`src/rtl/lsu_pkg.sv`:
```
// lsu_pkg: shared types and constants for the load/store unit.
//   lsu_state_t : FSM state (IDLE, WAIT)
//   F3_*        : RV32I load/store width codes
package lsu_pkg;

  typedef enum logic {
    IDLE = 1'b0,
    WAIT = 1'b1
  } lsu_state_t;

  localparam logic [2:0] F3_B  = 3'b000;
  localparam logic [2:0] F3_H  = 3'b001;
  localparam logic [2:0] F3_W  = 3'b010;
  localparam logic [2:0] F3_BU = 3'b100;
  localparam logic [2:0] F3_HU = 3'b101;

endpackage

```
`src/rtl/lsu_load_align.sv`:
```
// lsu_load_align: combinational load data extraction.
//   rdata  : raw 32-bit word from data memory
//   offset : byte offset of the access within the word
//   funct3 : load width/sign code
//   data   : selected byte/half/word, sign- or zero-extended
module lsu_load_align
  import lsu_pkg::*;
(
  input  logic [31:0] rdata,
  input  logic [1:0]  offset,
  input  logic [2:0]  funct3,
  output logic [31:0] data
);

  // Move the addressed lane down to bit 0; halfword offsets are always 0 or 2
  // once alignment has been checked, so the same shift serves both widths.
  logic [31:0] shifted;
  assign shifted = rdata >> {offset, 3'b000};

  always_comb begin
    data = rdata;
    case (funct3)
      F3_B:    data = {{24{shifted[7]}}, shifted[7:0]};
      F3_BU:   data = {24'h0, shifted[7:0]};
      F3_H:    data = {{16{shifted[15]}}, shifted[15:0]};
      F3_HU:   data = {16'h0, shifted[15:0]};
      default: data = rdata;
    endcase
  end

endmodule

```
`src/rtl/lsu.sv`:
```
// lsu: load/store unit following the execute ALU.
//   clk, rst            : clock, asynchronous active-high reset
//   ex_*                : instruction from execute (held stable while stall)
//   stall               : combinational pipeline hold
//   mem_req/we/be/addr/wdata, mem_gnt/rvalid/rdata : data memory handshake
//   wb_valid/rd/data    : registered register-file write-back
//   lsu_err             : one-cycle pulse for illegal or misaligned memory ops
module lsu
  import lsu_pkg::*;
#(
  parameter int DATA_WIDTH = 32
) (
  input  logic                  clk,
  input  logic                  rst,
  input  logic                  ex_valid,
  input  logic                  ex_load,
  input  logic                  ex_store,
  input  logic [2:0]            ex_funct3,
  input  logic [DATA_WIDTH-1:0] ex_addr,
  input  logic [DATA_WIDTH-1:0] ex_wdata,
  input  logic [4:0]            ex_rd,
  output logic                  stall,
  output logic                  mem_req,
  output logic                  mem_we,
  output logic [3:0]            mem_be,
  output logic [DATA_WIDTH-1:0] mem_addr,
  output logic [DATA_WIDTH-1:0] mem_wdata,
  input  logic                  mem_gnt,
  input  logic                  mem_rvalid,
  input  logic [DATA_WIDTH-1:0] mem_rdata,
  output logic                  wb_valid,
  output logic [4:0]            wb_rd,
  output logic [DATA_WIDTH-1:0] wb_data,
  output logic                  lsu_err
);

  lsu_state_t state;

  logic        mem_op;
  logic        alu_op;
  logic        legal_f3;
  logic        illegal;
  logic        misaligned;
  logic        bad_op;
  logic        rd_nz;
  logic [31:0] load_data;

  assign mem_op = ex_valid & (ex_load | ex_store);
  assign alu_op = ex_valid & ~ex_load & ~ex_store;
  assign rd_nz  = |ex_rd;

  always_comb begin
    legal_f3 = 1'b0;
    if (ex_load) begin
      legal_f3 = (ex_funct3 == F3_B)  || (ex_funct3 == F3_H) || (ex_funct3 == F3_W) ||
                 (ex_funct3 == F3_BU) || (ex_funct3 == F3_HU);
    end else if (ex_store) begin
      legal_f3 = (ex_funct3 == F3_B) || (ex_funct3 == F3_H) || (ex_funct3 == F3_W);
    end
  end

  assign illegal    = (ex_load & ex_store) | ~legal_f3;
  assign misaligned = ((ex_funct3[1:0] == 2'b01) & ex_addr[0]) |
                      ((ex_funct3[1:0] == 2'b10) & (|ex_addr[1:0]));
  assign bad_op     = mem_op & (illegal | misaligned);

  // Request is held high in IDLE until granted; WAIT never re-requests.
  assign mem_req = (state == IDLE) & mem_op & ~bad_op;
  assign mem_we  = mem_req & ex_store;
  assign mem_addr = {ex_addr[31:2], 2'b00};

  // A granted store finishes in place; a load always spends at least one
  // cycle waiting for its data, so it stalls even in the grant cycle.
  assign stall = (state == WAIT) ? ~mem_rvalid : (mem_req & (ex_load | ~mem_gnt));

  always_comb begin
    mem_be    = 4'b1111;
    mem_wdata = ex_wdata;
    case (ex_funct3[1:0])
      2'b00: begin
        mem_be    = 4'b0001 << ex_addr[1:0];
        mem_wdata = {4{ex_wdata[7:0]}};
      end
      2'b01: begin
        mem_be    = 4'b0011 << {ex_addr[1], 1'b0};
        mem_wdata = {2{ex_wdata[15:0]}};
      end
      default: begin
        mem_be    = 4'b1111;
        mem_wdata = ex_wdata;
      end
    endcase
  end

  lsu_load_align u_load_align (
    .rdata  (mem_rdata),
    .offset (ex_addr[1:0]),
    .funct3 (ex_funct3),
    .data   (load_data)
  );

  always_ff @(posedge clk or posedge rst) begin
    if (rst) begin
      state    <= IDLE;
      wb_valid <= 1'b0;
      wb_rd    <= 5'd0;
      wb_data  <= '0;
      lsu_err  <= 1'b0;
    end else begin
      wb_valid <= 1'b0;
      lsu_err  <= 1'b0;
      case (state)
        IDLE: begin
          if (mem_req && mem_gnt && ex_load) begin
            state <= WAIT;
          end
          if (alu_op) begin
            wb_valid <= rd_nz;
            wb_rd    <= ex_rd;
            wb_data  <= ex_addr;
          end
          if (bad_op) begin
            lsu_err <= 1'b1;
          end
        end
        WAIT: begin
          // ex_* is still held by the stall, so rd/funct3/offset are valid here.
          if (mem_rvalid) begin
            state    <= IDLE;
            wb_valid <= rd_nz;
            wb_rd    <= ex_rd;
            wb_data  <= load_data;
          end
        end
        default: state <= IDLE;
      endcase
    end
  end

endmodule

```
`config.mk`:
```
export PLATFORM = ihp-sg13g2
export DESIGN_NAME = lsu
export DESIGN_NICKNAME = d
export VERILOG_FILES = /design/src/rtl/lsu_pkg.sv /design/src/rtl/lsu_load_align.sv /design/src/rtl/lsu.sv
export SDC_FILE = /design/constraint.sdc
export NUM_CORES = 1
export LEC_CHECK = 0
export ABC_AREA = 1
export BUFFER_PORTS_ARGS = -buffer_cell sg13g2_buf_2
export CELL_PAD_IN_SITES_DETAIL_PLACEMENT = 2
export CELL_PAD_IN_SITES_GLOBAL_PLACEMENT = 2
export CORE_AREA = 18 18 176 179
export CTS_CLUSTER_DIAMETER = 200
export DETAILED_ROUTE_END_ITERATION = 12
export DIE_AREA = 0 0 194 197
export PLACE_DENSITY = 0.83
export SETUP_SLACK_MARGIN = 0.2
export SYNTH_ARGS = -nofsm -noshare
export SYNTH_HDL_FRONTEND = slang
export SYNTH_SLANG_ARGS = --single-unit
```
`constraint.sdc`:
```
create_clock -name clk -period 2.21 [get_ports clk]
set_input_delay 0.663 -clock clk [delete_from_list [all_inputs] [get_ports clk]]
set_output_delay 0.663 -clock clk [all_outputs]
set_load 0.05 [all_outputs]
```
==> impl_metrics.json, run 1 <==
{
  "drt-initial-drc-count": 144,
  "setup_ws_ns": 0.110,
  "synthToLayoutAreaGrowth_pct": 44.5,
  "finalCriticalPeriod_ns": 2.10,
  "finalSetupViolCount": 0,
  "ys_seq_elements": 40,
  "slew_viol_final": 0,
  "use_metal2_pct": 19.8,
  "timing.fmax_ghz": 0.476,
  "vias_per_cell": 5.32,
  "relSlewSlack_pct": 86.9,
  "ys.flop_type": "dfrbpq_1",
  "cts_tree": "built",
  "clk_pin_slew_ns": 0.03,
  "yosys.area.top_type": "dfrbpq_1",
  "place_ws_ns": 0.0404,
  "cp.required_ns": 1.55,
  "io_buffer_count": 218,
  "dr.pass1.iters": 4,
  "worst_hold_path_type": "reg -> reg",
  "clock_path_buffers": 2,
  "ctsHoldBuffers": 0,
  "yosysMostFrequentCell": "nand2_1",
  "postRouteAntennaNets": 0,
  "grt_max_degree": 9,
  "status": "completed",
  "antenna_found_initial": 0,
  "fin_hold_ws_ns": 0.292,
  "synth_area_leaders": "dfrbpq_1 (33%), nand2_1 (19%), a21oi_1 (7.9%)",
  "ys_seq_area_share_pct": 33.3,
  "globalRouteOverflowTotal": 0,
  "nNetsFinal": 855,
  "fin_area_um2": 8510,
  "drive_above_1_share_pct": 37.1,
  "cp_max_fo": 3,
  "worst_pin_slew_ns": 0.330,
  "totalWireLength_mm": 23.9,
  "fin_worst_skew_ns": 0.00321,
  "metal4_usage_pct": 0.0569,
  "placed_area_um2": 7730,
  "vdd_drop_max_uv": 8870,
  "drcViolationCount": 0,
  "syn_inst": 513,
  "p_total_mw": 2.70,
  "crit_path_end_kind": "output pin",
  "clk_latency_ns": 0.18,
  "power.density_nw_per_um2": 317,
  "syn_area_um2": 5890,
  "antenna_cells": 0,
  "synth_top_area_share_pct": 33.3,
  "rsz0062_at_grt": "yes",
  "coreArea_um2": 25000,
  "hpwl_mm": 20.0,
  "cp.arrival_ns": 1.44,
  "pin_count": 221,
  "numCtsBuffers": 9,
  "nWellTaps": 0,
  "dieArea_um2": 38200,
  "p_leak_nw": 1060,
  "grt_use_metal3_pct": 13.0,
  "path_class": "in -> out",
  "synth_cell_types": 23,
  "grt_pass1_vias": 4524,
  "hold_viol_final": 0,
  "grt_usage_pct": 8.06,
  "synth_warnings": 1,
  "chipWidth_um": 194,
  "drv_cap": 0,
  "drv_fanout": 0,
  "num_rows": 42,
  "die_height_um": 197,
  "grt_pass1_wl_mm": 34.3,
  "clkSinkCount": 40,
  "via_count": 3944,
  "routabilityCongestion": 0.631,
  "clockRootBuffer": "buf_8",
  "reg2reg_depth": 9,
  "syn_area_per_cell_um2": 11.5,
  "busiest_layer": "Metal2",
  "fin_crit_sh_pct": 95.0,
  "hold_depth": 2,
  "startpoint_type": "primary input",
  "h-tree-depth": 3,
  "synth_top_cells_by_count": "nand2_1 (158), a21oi_1 (51), buf_1 (48), inv_1 (48), nand3_1 (47)",
  "initial_core_util_pct": 23.6,
  "wl_per_cell_um": 32.2
}
==> cells by family (layout without fill, tap and decap cells) <==
logic type             after synthesis  count (layout)  share of synthesized area (%)
buffers and inverters              122             350                           15.2
muxes                               13              13                           4.00
AOI/OAI and AO/OA                  101             101                           16.0
and+or+nand+nor                    236             236                           31.4
DFF                                 40              40                           33.3
other                                1               2                          0.123
==> worst max-delay path, cell delays in order <==
cell and delay, ns:
buf_16 0.06, nor2_2 0.07, nand3_1 0.09, nand2_1 0.06, nand3_1 0.09, nand2b_2 0.14
o21ai_1 0.12, buf_4 0.15
==> through the flow <==
step           instances  util (%)  TNS, ns
3_5_place_dp         719      30.9        0
5_1_grt              742      34.1        0
4_1_cts              736      33.1        0
3_3_place_gp         719      30.9        0
2_1_floorplan        514         -  -0.0246
6_report             742      34.1        0
==> layout make-up <==
cell class,instances,area (um^2)
tie,2,14.5
timing repair buffer,289,2950
inverter,52,303
multi-input combinational,350,3080
clock buffer,9,212
sequential,40,1960
fill,1855,16500
==> report_power, final <==
group          internal, mW  switching (mW)
combinational         0.321           0.658
clock                 0.299           0.202
sequential             1.17          0.0495
total                  1.79           0.910
==> state kept, by name (all words and copies together), names as in the netlist <==
name and flops:
wb_data 32, wb_rd 5, lsu_err 1, state 1
wb_valid 1
==> final timing paths <==
kind / startpoint / to / slack [ns]
hold / removal: wb_data[0]$_DFFE_PP0P_ / wb_data[0]$_DFFE_PP0P_ / 0.29
setup / recovery: ex_addr[1] / stall / 0.11
hold reg to reg: wb_data[0]$_DFFE_PP0P_ / wb_data[0]$_DFFE_PP0P_ / 0.29
setup reg to reg: state$_DFF_PP0_ / wb_data[30]$_DFFE_PP0P_ / 0.90
max in group asynchronous: rst / wb_data[0]$_DFFE_PP0P_ / 1.04
min in group asynchronous: rst / wb_rd[2]$_DFFE_PP0P_ / 0.84
==> what timing repair did <==
action	in CTS	in global routing
pin swaps	5	6
endpoints found under the setup margin	26	29
gates cloned	0	0
setup buffers	8	6
gates resized for setup	41	29
==> layer usage <==
| layer | part of all wire (%) | routed length [um] |
|---|---|---|
| Metal3 | 45 | 10700 |
| Metal2 | 54 | 13000 |
| Metal4 | 0.94 | 225 |
| Metal5 | 0 | 0 |
==> cells in the final DEF (no fill, tap or decap), types with 5 or more instances in the layout <==
cell type,Yosys,layout
a21o_1,7,7
buf_8,2,23
nand2_2,4,13
nor2_1,13,11
inv_2,3,5
buf_1,48,52
o21ai_1,43,43
nor2_2,4,6
nand2_1,158,149
mux2_1,13,13
a21oi_1,51,51
inv_1,48,45
buf_2,15,200
buf_4,5,20
dfrbpq_1,40,40
nand3_1,47,47
(Power assumes the default switching activity.)
==> inputs of run 2 (changes only) <==
--- a/config.mk
+++ b/config.mk
@@ -5,14 +5,13 @@
 export SDC_FILE = /design/constraint.sdc
 export NUM_CORES = 1
 export LEC_CHECK = 0
-export ABC_AREA = 1
 export BUFFER_PORTS_ARGS = -buffer_cell sg13g2_buf_2
 export CELL_PAD_IN_SITES_DETAIL_PLACEMENT = 2
 export CELL_PAD_IN_SITES_GLOBAL_PLACEMENT = 2
-export CORE_AREA = 18 18 176 179
+export CORE_AREA = 18 18 170 173
 export CTS_CLUSTER_DIAMETER = 200
 export DETAILED_ROUTE_END_ITERATION = 12
-export DIE_AREA = 0 0 194 197
+export DIE_AREA = 0 0 188 191
 export PLACE_DENSITY = 0.83
 export SETUP_SLACK_MARGIN = 0.2
 export SYNTH_ARGS = -nofsm -noshare
==> impl_metrics.json, run 2 <==
{
  "final_core_util_pct": 35.1,
  "synth_area_leaders": "dfrbpq_1 (36%), o21ai_1 (11%), mux2_1 (9.4%)",
  "yosysMostFrequentCell": "nand2_1",
  "reg_top3": "wb_data (32), wb_rd (5)",
  "syn_area_per_cell_um2": 13.3,
  "worst_hold_path_type": "reg -> reg",
  "p_leak_nw": 962,
  "multi_input_area_um2": 2860,
  "dpl.cell_count": 604,
  "synth_cell_types": 26,
  "drv_cap": 0,
  "clk_pin_slew_ns": 0.03,
  "h-tree-depth": 3,
  "place_ws_ns": 0.0529,
  "cp.arrival_ns": 2.31,
  "numCtsBuffers": 9,
  "drive_above_1_share_pct": 40.5,
  "synth_top_cells_by_count": "nand2_1 (67), o21ai_1 (66), buf_1 (55)",
  "whs_endpoint": "wb_data[2]$_DFFE_PP0P_",
  "via_count": 3746,
  "coreArea_um2": 22900,
  "power.density_nw_per_um2": 333,
  "routabilityCongestion": 0.623,
  "antenna_found_initial": 0,
  "grt_pass1_vias": 4182,
  "largest_register_ffs": 32,
  "layout.cells.most_common_list": "buf_2 (214), nand2_1 (67), o21ai_1 (66)",
  "initial_core_util_pct": 23.7,
  "ys_seq_area_share_pct": 36.1,
  "r2r_slack_ns": 0.39,
  "fin_crit_sh_pct": 103,
  "hold_depth": 2,
  "finalSetupViolCount": 4,
  "yosys.area.top_type": "dfrbpq_1",
  "relSlewSlack_pct": 89.0,
  "vias_per_cell": 5.75,
  "globalRouteOverflowTotal": 0,
  "drt-initial-drc-count": 267,
  "ctsHoldBuffers": 0,
  "fin_hold_ws_ns": 0.281,
  "timing.fmax_ghz": 0.439,
  "ys_seq_elements": 40,
  "synth_warnings": 1,
  "worst_pin_slew_ns": 0.275,
  "status": "finished, violations left",
  "antenna_cells": 0,
  "nWellTaps": 0,
  "grt_usage_pct": 8.48,
  "finalCriticalPeriod_ns": 2.28,
  "p_total_mw": 2.67,
  "setup_ws_ns": -0.0676,
  "reg2reg_depth": 18,
  "layout_commonest_cell": "buf_2",
  "r2r-end": "state$_DFF_PP0_",
  "path_class": "in -> reg",
  "cp.required_ns": 2.24,
  "fin_worst_skew_ns": 0.00212,
  "clk_latency_ns": 0.17,
  "wl_per_cell_um": 36.8,
  "synth_top_area_share_pct": 36.1,
  "synthToLayoutAreaGrowth_pct": 48.1,
  "instances_no_fill": 652,
  "cts_tree": "built",
  "totalWireLength_mm": 24.0,
  "largest_register": "wb_data",
  "worstReg2RegStart": "state$_DFF_PP0_",
  "syn_area_um2": 5430,
  "dr.pass1.iters": 4,
  "regArea_um2": 1960,
  "num_rows": 40,
  "grt_pass1_wl_mm": 33.7,
  "clock_path_buffers": 2,
  "rsz0062_at_grt": "yes",
  "grt_max_degree": 9,
  "cp_max_fo": 2,
  "ys.flop_type": "dfrbpq_1",
  "crit_path_end_kind": "register",
  "clockRootBuffer": "buf_8",
  "drv_fanout": 0,
  "syn_inst": 407,
  "nNetsFinal": 765,
  "violations": "negative setup slack",
  "n_fill_cell": 1665,
  "io_buffer_count": 218,
  "die_height_um": 191,
  "chipWidth_um": 188,
  "hpwl_mm": 19.2,
  "hp-start": "wb_data[2]$_DFFE_PP0P_",
  "drcViolationCount": 0,
  "slew_viol_final": 0,
  "startpoint_type": "primary input",
  "postRouteAntennaNets": 0,
  "hold_viol_final": 0,
  "dieArea_um2": 35900,
  "clkSinkCount": 40,
  "vdd_drop_max_uv": 5510,
  "pin_count": 221
}
run 2: cell types whose count changed in the layout (fill, tap and decap cells not counted), moves of 8 or more:
cell      before  now
o21ai_1       43   66
buf_1         52   61
nand3_1       47    3
buf_8         23   15
buf_2        200  214
nand2_1      149   67
a221oi_1       0    8
nand2_2       13    0
a21oi_1       51   13
inv_1         45    7
nor2_1        11   25
mux2_1        13   28
a22oi_1        0   31
and2_1         1   16
run 2: layout make-up:
| type | instances | share of cell area [%] |
|---|---|---|
| timing repair buffer | 303 | 36.1 |
| multi-input combinational | 287 | 35.5 |
| sequential | 40 | 24.4 |
| clock buffer | 9 | 2.64 |
| inverter | 11 | 1.15 |
| tie | 2 | 0.181 |
run 2: repair_timing:
item / CTS / global route
setup buffers: 35 / 4
setup endpoints to repair: 23 / 22
pin swaps: 6 / 12
gates resized for setup: 19 / 36
run 2: layer usage:
| layer | global-route usage [%] | part of all wire [%] | routed length [um] |
|---|---|---|---|
| Metal2 | 22.0 | 56 | 13400 |
| Metal3 | 13.0 | 43 | 10400 |
| Metal5 | 0 | 0 | 0 |
| Metal4 | 0 | 0.90 | 216 |
run 2: cells by family (layout without fill, tap and decap cells):
family | Yosys count | after routing | synth area share, %
xor+xnor | 1 | 1 | 0.267
compound gates | 125 | 125 | 22.9
simple gates | 133 | 133 | 19.4
other cells | 1 | 2 | 0.134
flops | 40 | 40 | 36.1
buf+inv | 79 | 323 | 11.8
mux | 28 | 28 | 9.36
run 2: through the flow:
stage | area [um^2] | setup TNS (ns)
final | 8040 | -0.151
after CTS | 7820 | 0
after global placement | 7240 | 0
after floorplan | 5520 | 0
after detailed placement | 7240 | 0
after global routing | 8040 | -0.657
run 2: where the power goes:
group / internal (mW) / switching [mW] / total (mW)
clock: 0.299 / 0.199 / 0.499
combinational: 0.315 / 0.648 / 0.964
sequential: 1.16 / 0.0483 / 1.21
run 2: worst max-delay path: stages:
cell      delay [ns]
buf_16          0.06
nor3_2          0.11
o21ai_1         0.10
nand2b_1        0.08
buf_2           0.09
nand3_1         0.09
buf_1           0.09
buf_1           0.07
buf_1           0.06
buf_1           0.06
buf_1           0.06
buf_1           0.06
buf_1           0.06
buf_1           0.06
buf_1           0.07
buf_2           0.08
buf_2           0.07
buf_2           0.07
buf_2           0.07
buf_2           0.07
buf_1           0.06
o21ai_1         0.10
run 2: how the worst max path moves through the flow:
stage | start | to
3_3_place_gp | ex_funct3[0] | stall
2_1_floorplan | ex_funct3[0] | stall
6_report | ex_funct3[0] | state$_DFF_PP0_
5_1_grt | ex_funct3[0] | state$_DFF_PP0_
3_5_place_dp | ex_funct3[0] | mem_wdata[28]
4_1_cts | ex_funct3[2] | stall
==> inputs of run 3 (changes only) <==
--- a/config.mk
+++ b/config.mk
@@ -12,7 +12,7 @@
 export CTS_CLUSTER_DIAMETER = 200
 export DETAILED_ROUTE_END_ITERATION = 12
 export DIE_AREA = 0 0 188 191
-export PLACE_DENSITY = 0.83
+export PLACE_DENSITY = 0.82
 export SETUP_SLACK_MARGIN = 0.2
 export SYNTH_ARGS = -nofsm -noshare
 export SYNTH_HDL_FRONTEND = slang
==> impl_metrics.json, run 3 (synthesis results as in run 2) <==
{
  "seqPwrFrac_pct": 46.0,
  "io_buffer_count": 218,
  "nNetsFinal": 738,
  "drv_fanout": 0,
  "grt_pass1_wl_mm": 32.5,
  "clk_latency_ns": 0.17,
  "regArea_um2": 1960,
  "final_core_util_pct": 33.8,
  "n_fill_cell": 1664,
  "worstReg2RegStart": "state$_DFF_PP0_",
  "vias_per_cell": 5.72,
  "grt_pass1_vias": 4029,
  "whs_endpoint": "wb_rd[0]$_DFFE_PP0P_",
  "dieArea_um2": 35900,
  "dpl.cell_count": 606,
  "antenna_cells": 0,
  "cts_tree": "built",
  "totalWireLength_mm": 22.7,
  "hp-start": "wb_rd[0]$_DFFE_PP0P_",
  "power.density_nw_per_um2": 340,
  "p_leak_nw": 976,
  "r2r-end": "wb_data[18]$_DFFE_PP0P_",
  "drt-initial-drc-count": 180,
  "chipWidth_um": 188,
  "hold_viol_final": 0,
  "fin_crit_sh_pct": 94.8,
  "antenna_found_initial": 0,
  "power.switching_mw": 0.878,
  "startpoint_type": "primary input",
  "reg_top3": "wb_data (32), wb_rd (5)",
  "clock_path_buffers": 2,
  "internal_power_mw": 1.76,
  "die_height_um": 191,
  "clk_pin_slew_ns": 0.03,
  "nWellTaps": 0,
  "via_count": 3577,
  "timing.fmax_ghz": 0.477,
  "largest_register_ffs": 32,
  "finalCriticalPeriod_ns": 2.09,
  "drcViolationCount": 0,
  "worst_hold_path_type": "reg -> reg",
  "wl_per_cell_um": 36.3,
  "p_total_mw": 2.64,
  "cp.required_ns": 1.55,
  "grt_max_degree": 9,
  "cp_max_fo": 7,
  "num_rows": 40,
  "clkSinkCount": 40,
  "finalSetupViolCount": 0,
  "swShare_pct": 33.3,
  "crit_path_end_kind": "output pin",
  "hold_depth": 2,
  "numCtsBuffers": 9,
  "h-tree-depth": 3,
  "vdd_drop_max_uv": 4840,
  "routabilityCongestion": 0.620,
  "ctsHoldBuffers": 0,
  "reg2reg_depth": 7,
  "cp.arrival_ns": 1.43,
  "coreArea_um2": 22900,
  "pwr-share-clk_pct": 18.7,
  "dr.pass1.iters": 4,
  "instances_no_fill": 625,
  "layout_commonest_cell": "buf_2",
  "fin_setup_tns_ns": 0,
  "globalRouteOverflowTotal": 0,
  "postRouteAntennaNets": 0,
  "drv_cap": 0,
  "r2r_slack_ns": 0.75,
  "pin_count": 221,
  "clockRootBuffer": "buf_8",
  "slew_viol_final": 0,
  "drive_above_1_share_pct": 39.8,
  "layout.cells.most_common_list": "buf_2 (205), nand2_1 (67), o21ai_1 (66)",
  "path_class": "in -> out",
  "synthToLayoutAreaGrowth_pct": 42.9,
  "p_comb_share_pct": 35.3,
  "rsz0062_at_grt": "yes",
  "fin_hold_ws_ns": 0.286,
  "status": "completed",
  "initial_core_util_pct": 23.7,
  "largest_register": "wb_data",
  "multi_input_area_um2": 2830,
  "relSlewSlack_pct": 89.1,
  "worst_pin_slew_ns": 0.274,
  "hpwl_mm": 19.2,
  "grt_usage_pct": 8.21,
  "fin_worst_skew_ns": 0.00306
}
[run 3: area by class of cell]
type	count	share of cell area, %
inverters	11	1.08
repair buffers	276	34.2
multi-input cells	287	36.5
tie cells	2	0.187
flip-flops and latches	40	25.3
clock buffers	9	2.74
[run 3: worst max-delay path by stage]
stage                  from                      end  slack, ns
3_5_place_dp   ex_funct3[0]            mem_wdata[15]       0.07
2_1_floorplan  ex_funct3[0]                    stall       0.02
5_1_grt          ex_addr[1]                   mem_we       0.02
4_1_cts        ex_funct3[2]                   mem_we       0.14
3_3_place_gp     ex_addr[1]  wb_data[17]$_DFFE_PP0P_       0.11
6_report         ex_addr[0]                   mem_we       0.12
[run 3: power by group through the flow]
stage                     clock network, mW  logic (mW)  registers [mW]
after floorplan                           0       0.349            1.45
after global placement                    0       0.888            1.22
after detailed placement                  0       0.907            1.22
after CTS                             0.509       0.922            1.22
after global routing                  0.535       0.990            1.22
final                                 0.494       0.932            1.21
[run 3: repair_timing]
item                       in CTS  in global routing
setup buffers                   5                  5
gates resized for setup        19                 19
pin swaps                       6                  6
cloned                          0                  0
setup endpoints to repair      26                 33
[run 3: metal layers]
metal | GRT usage [%] | wire [um] | vias to the layer above
Metal1 | - | - | 1838
Metal2 | 20.5 | 12300 | 1719
Metal3 | 13.2 | 10300 | 18
Metal4 | 0 | 43 | 2
Metal5 | 0 | 2 | -
[run 3: stage by stage]
step | setup WS, ns | area (um^2)
floorplan | 0.0200 | 5520
global placement | 0.110 | 7240
detailed placement | 0.0707 | 7240
CTS | 0.141 | 7610
global route | 0.0210 | 7760
finish | 0.116 | 7760
[run 3: worst max-delay path, stage by stage]
cell	delay, ns
buf_2	0.12
inv_8	0.05
o21ai_1	0.05
nand2b_1	0.07
nand3_1	0.14
buf_1	0.11
inv_2	0.04
and2_2	0.10
buf_8	0.09
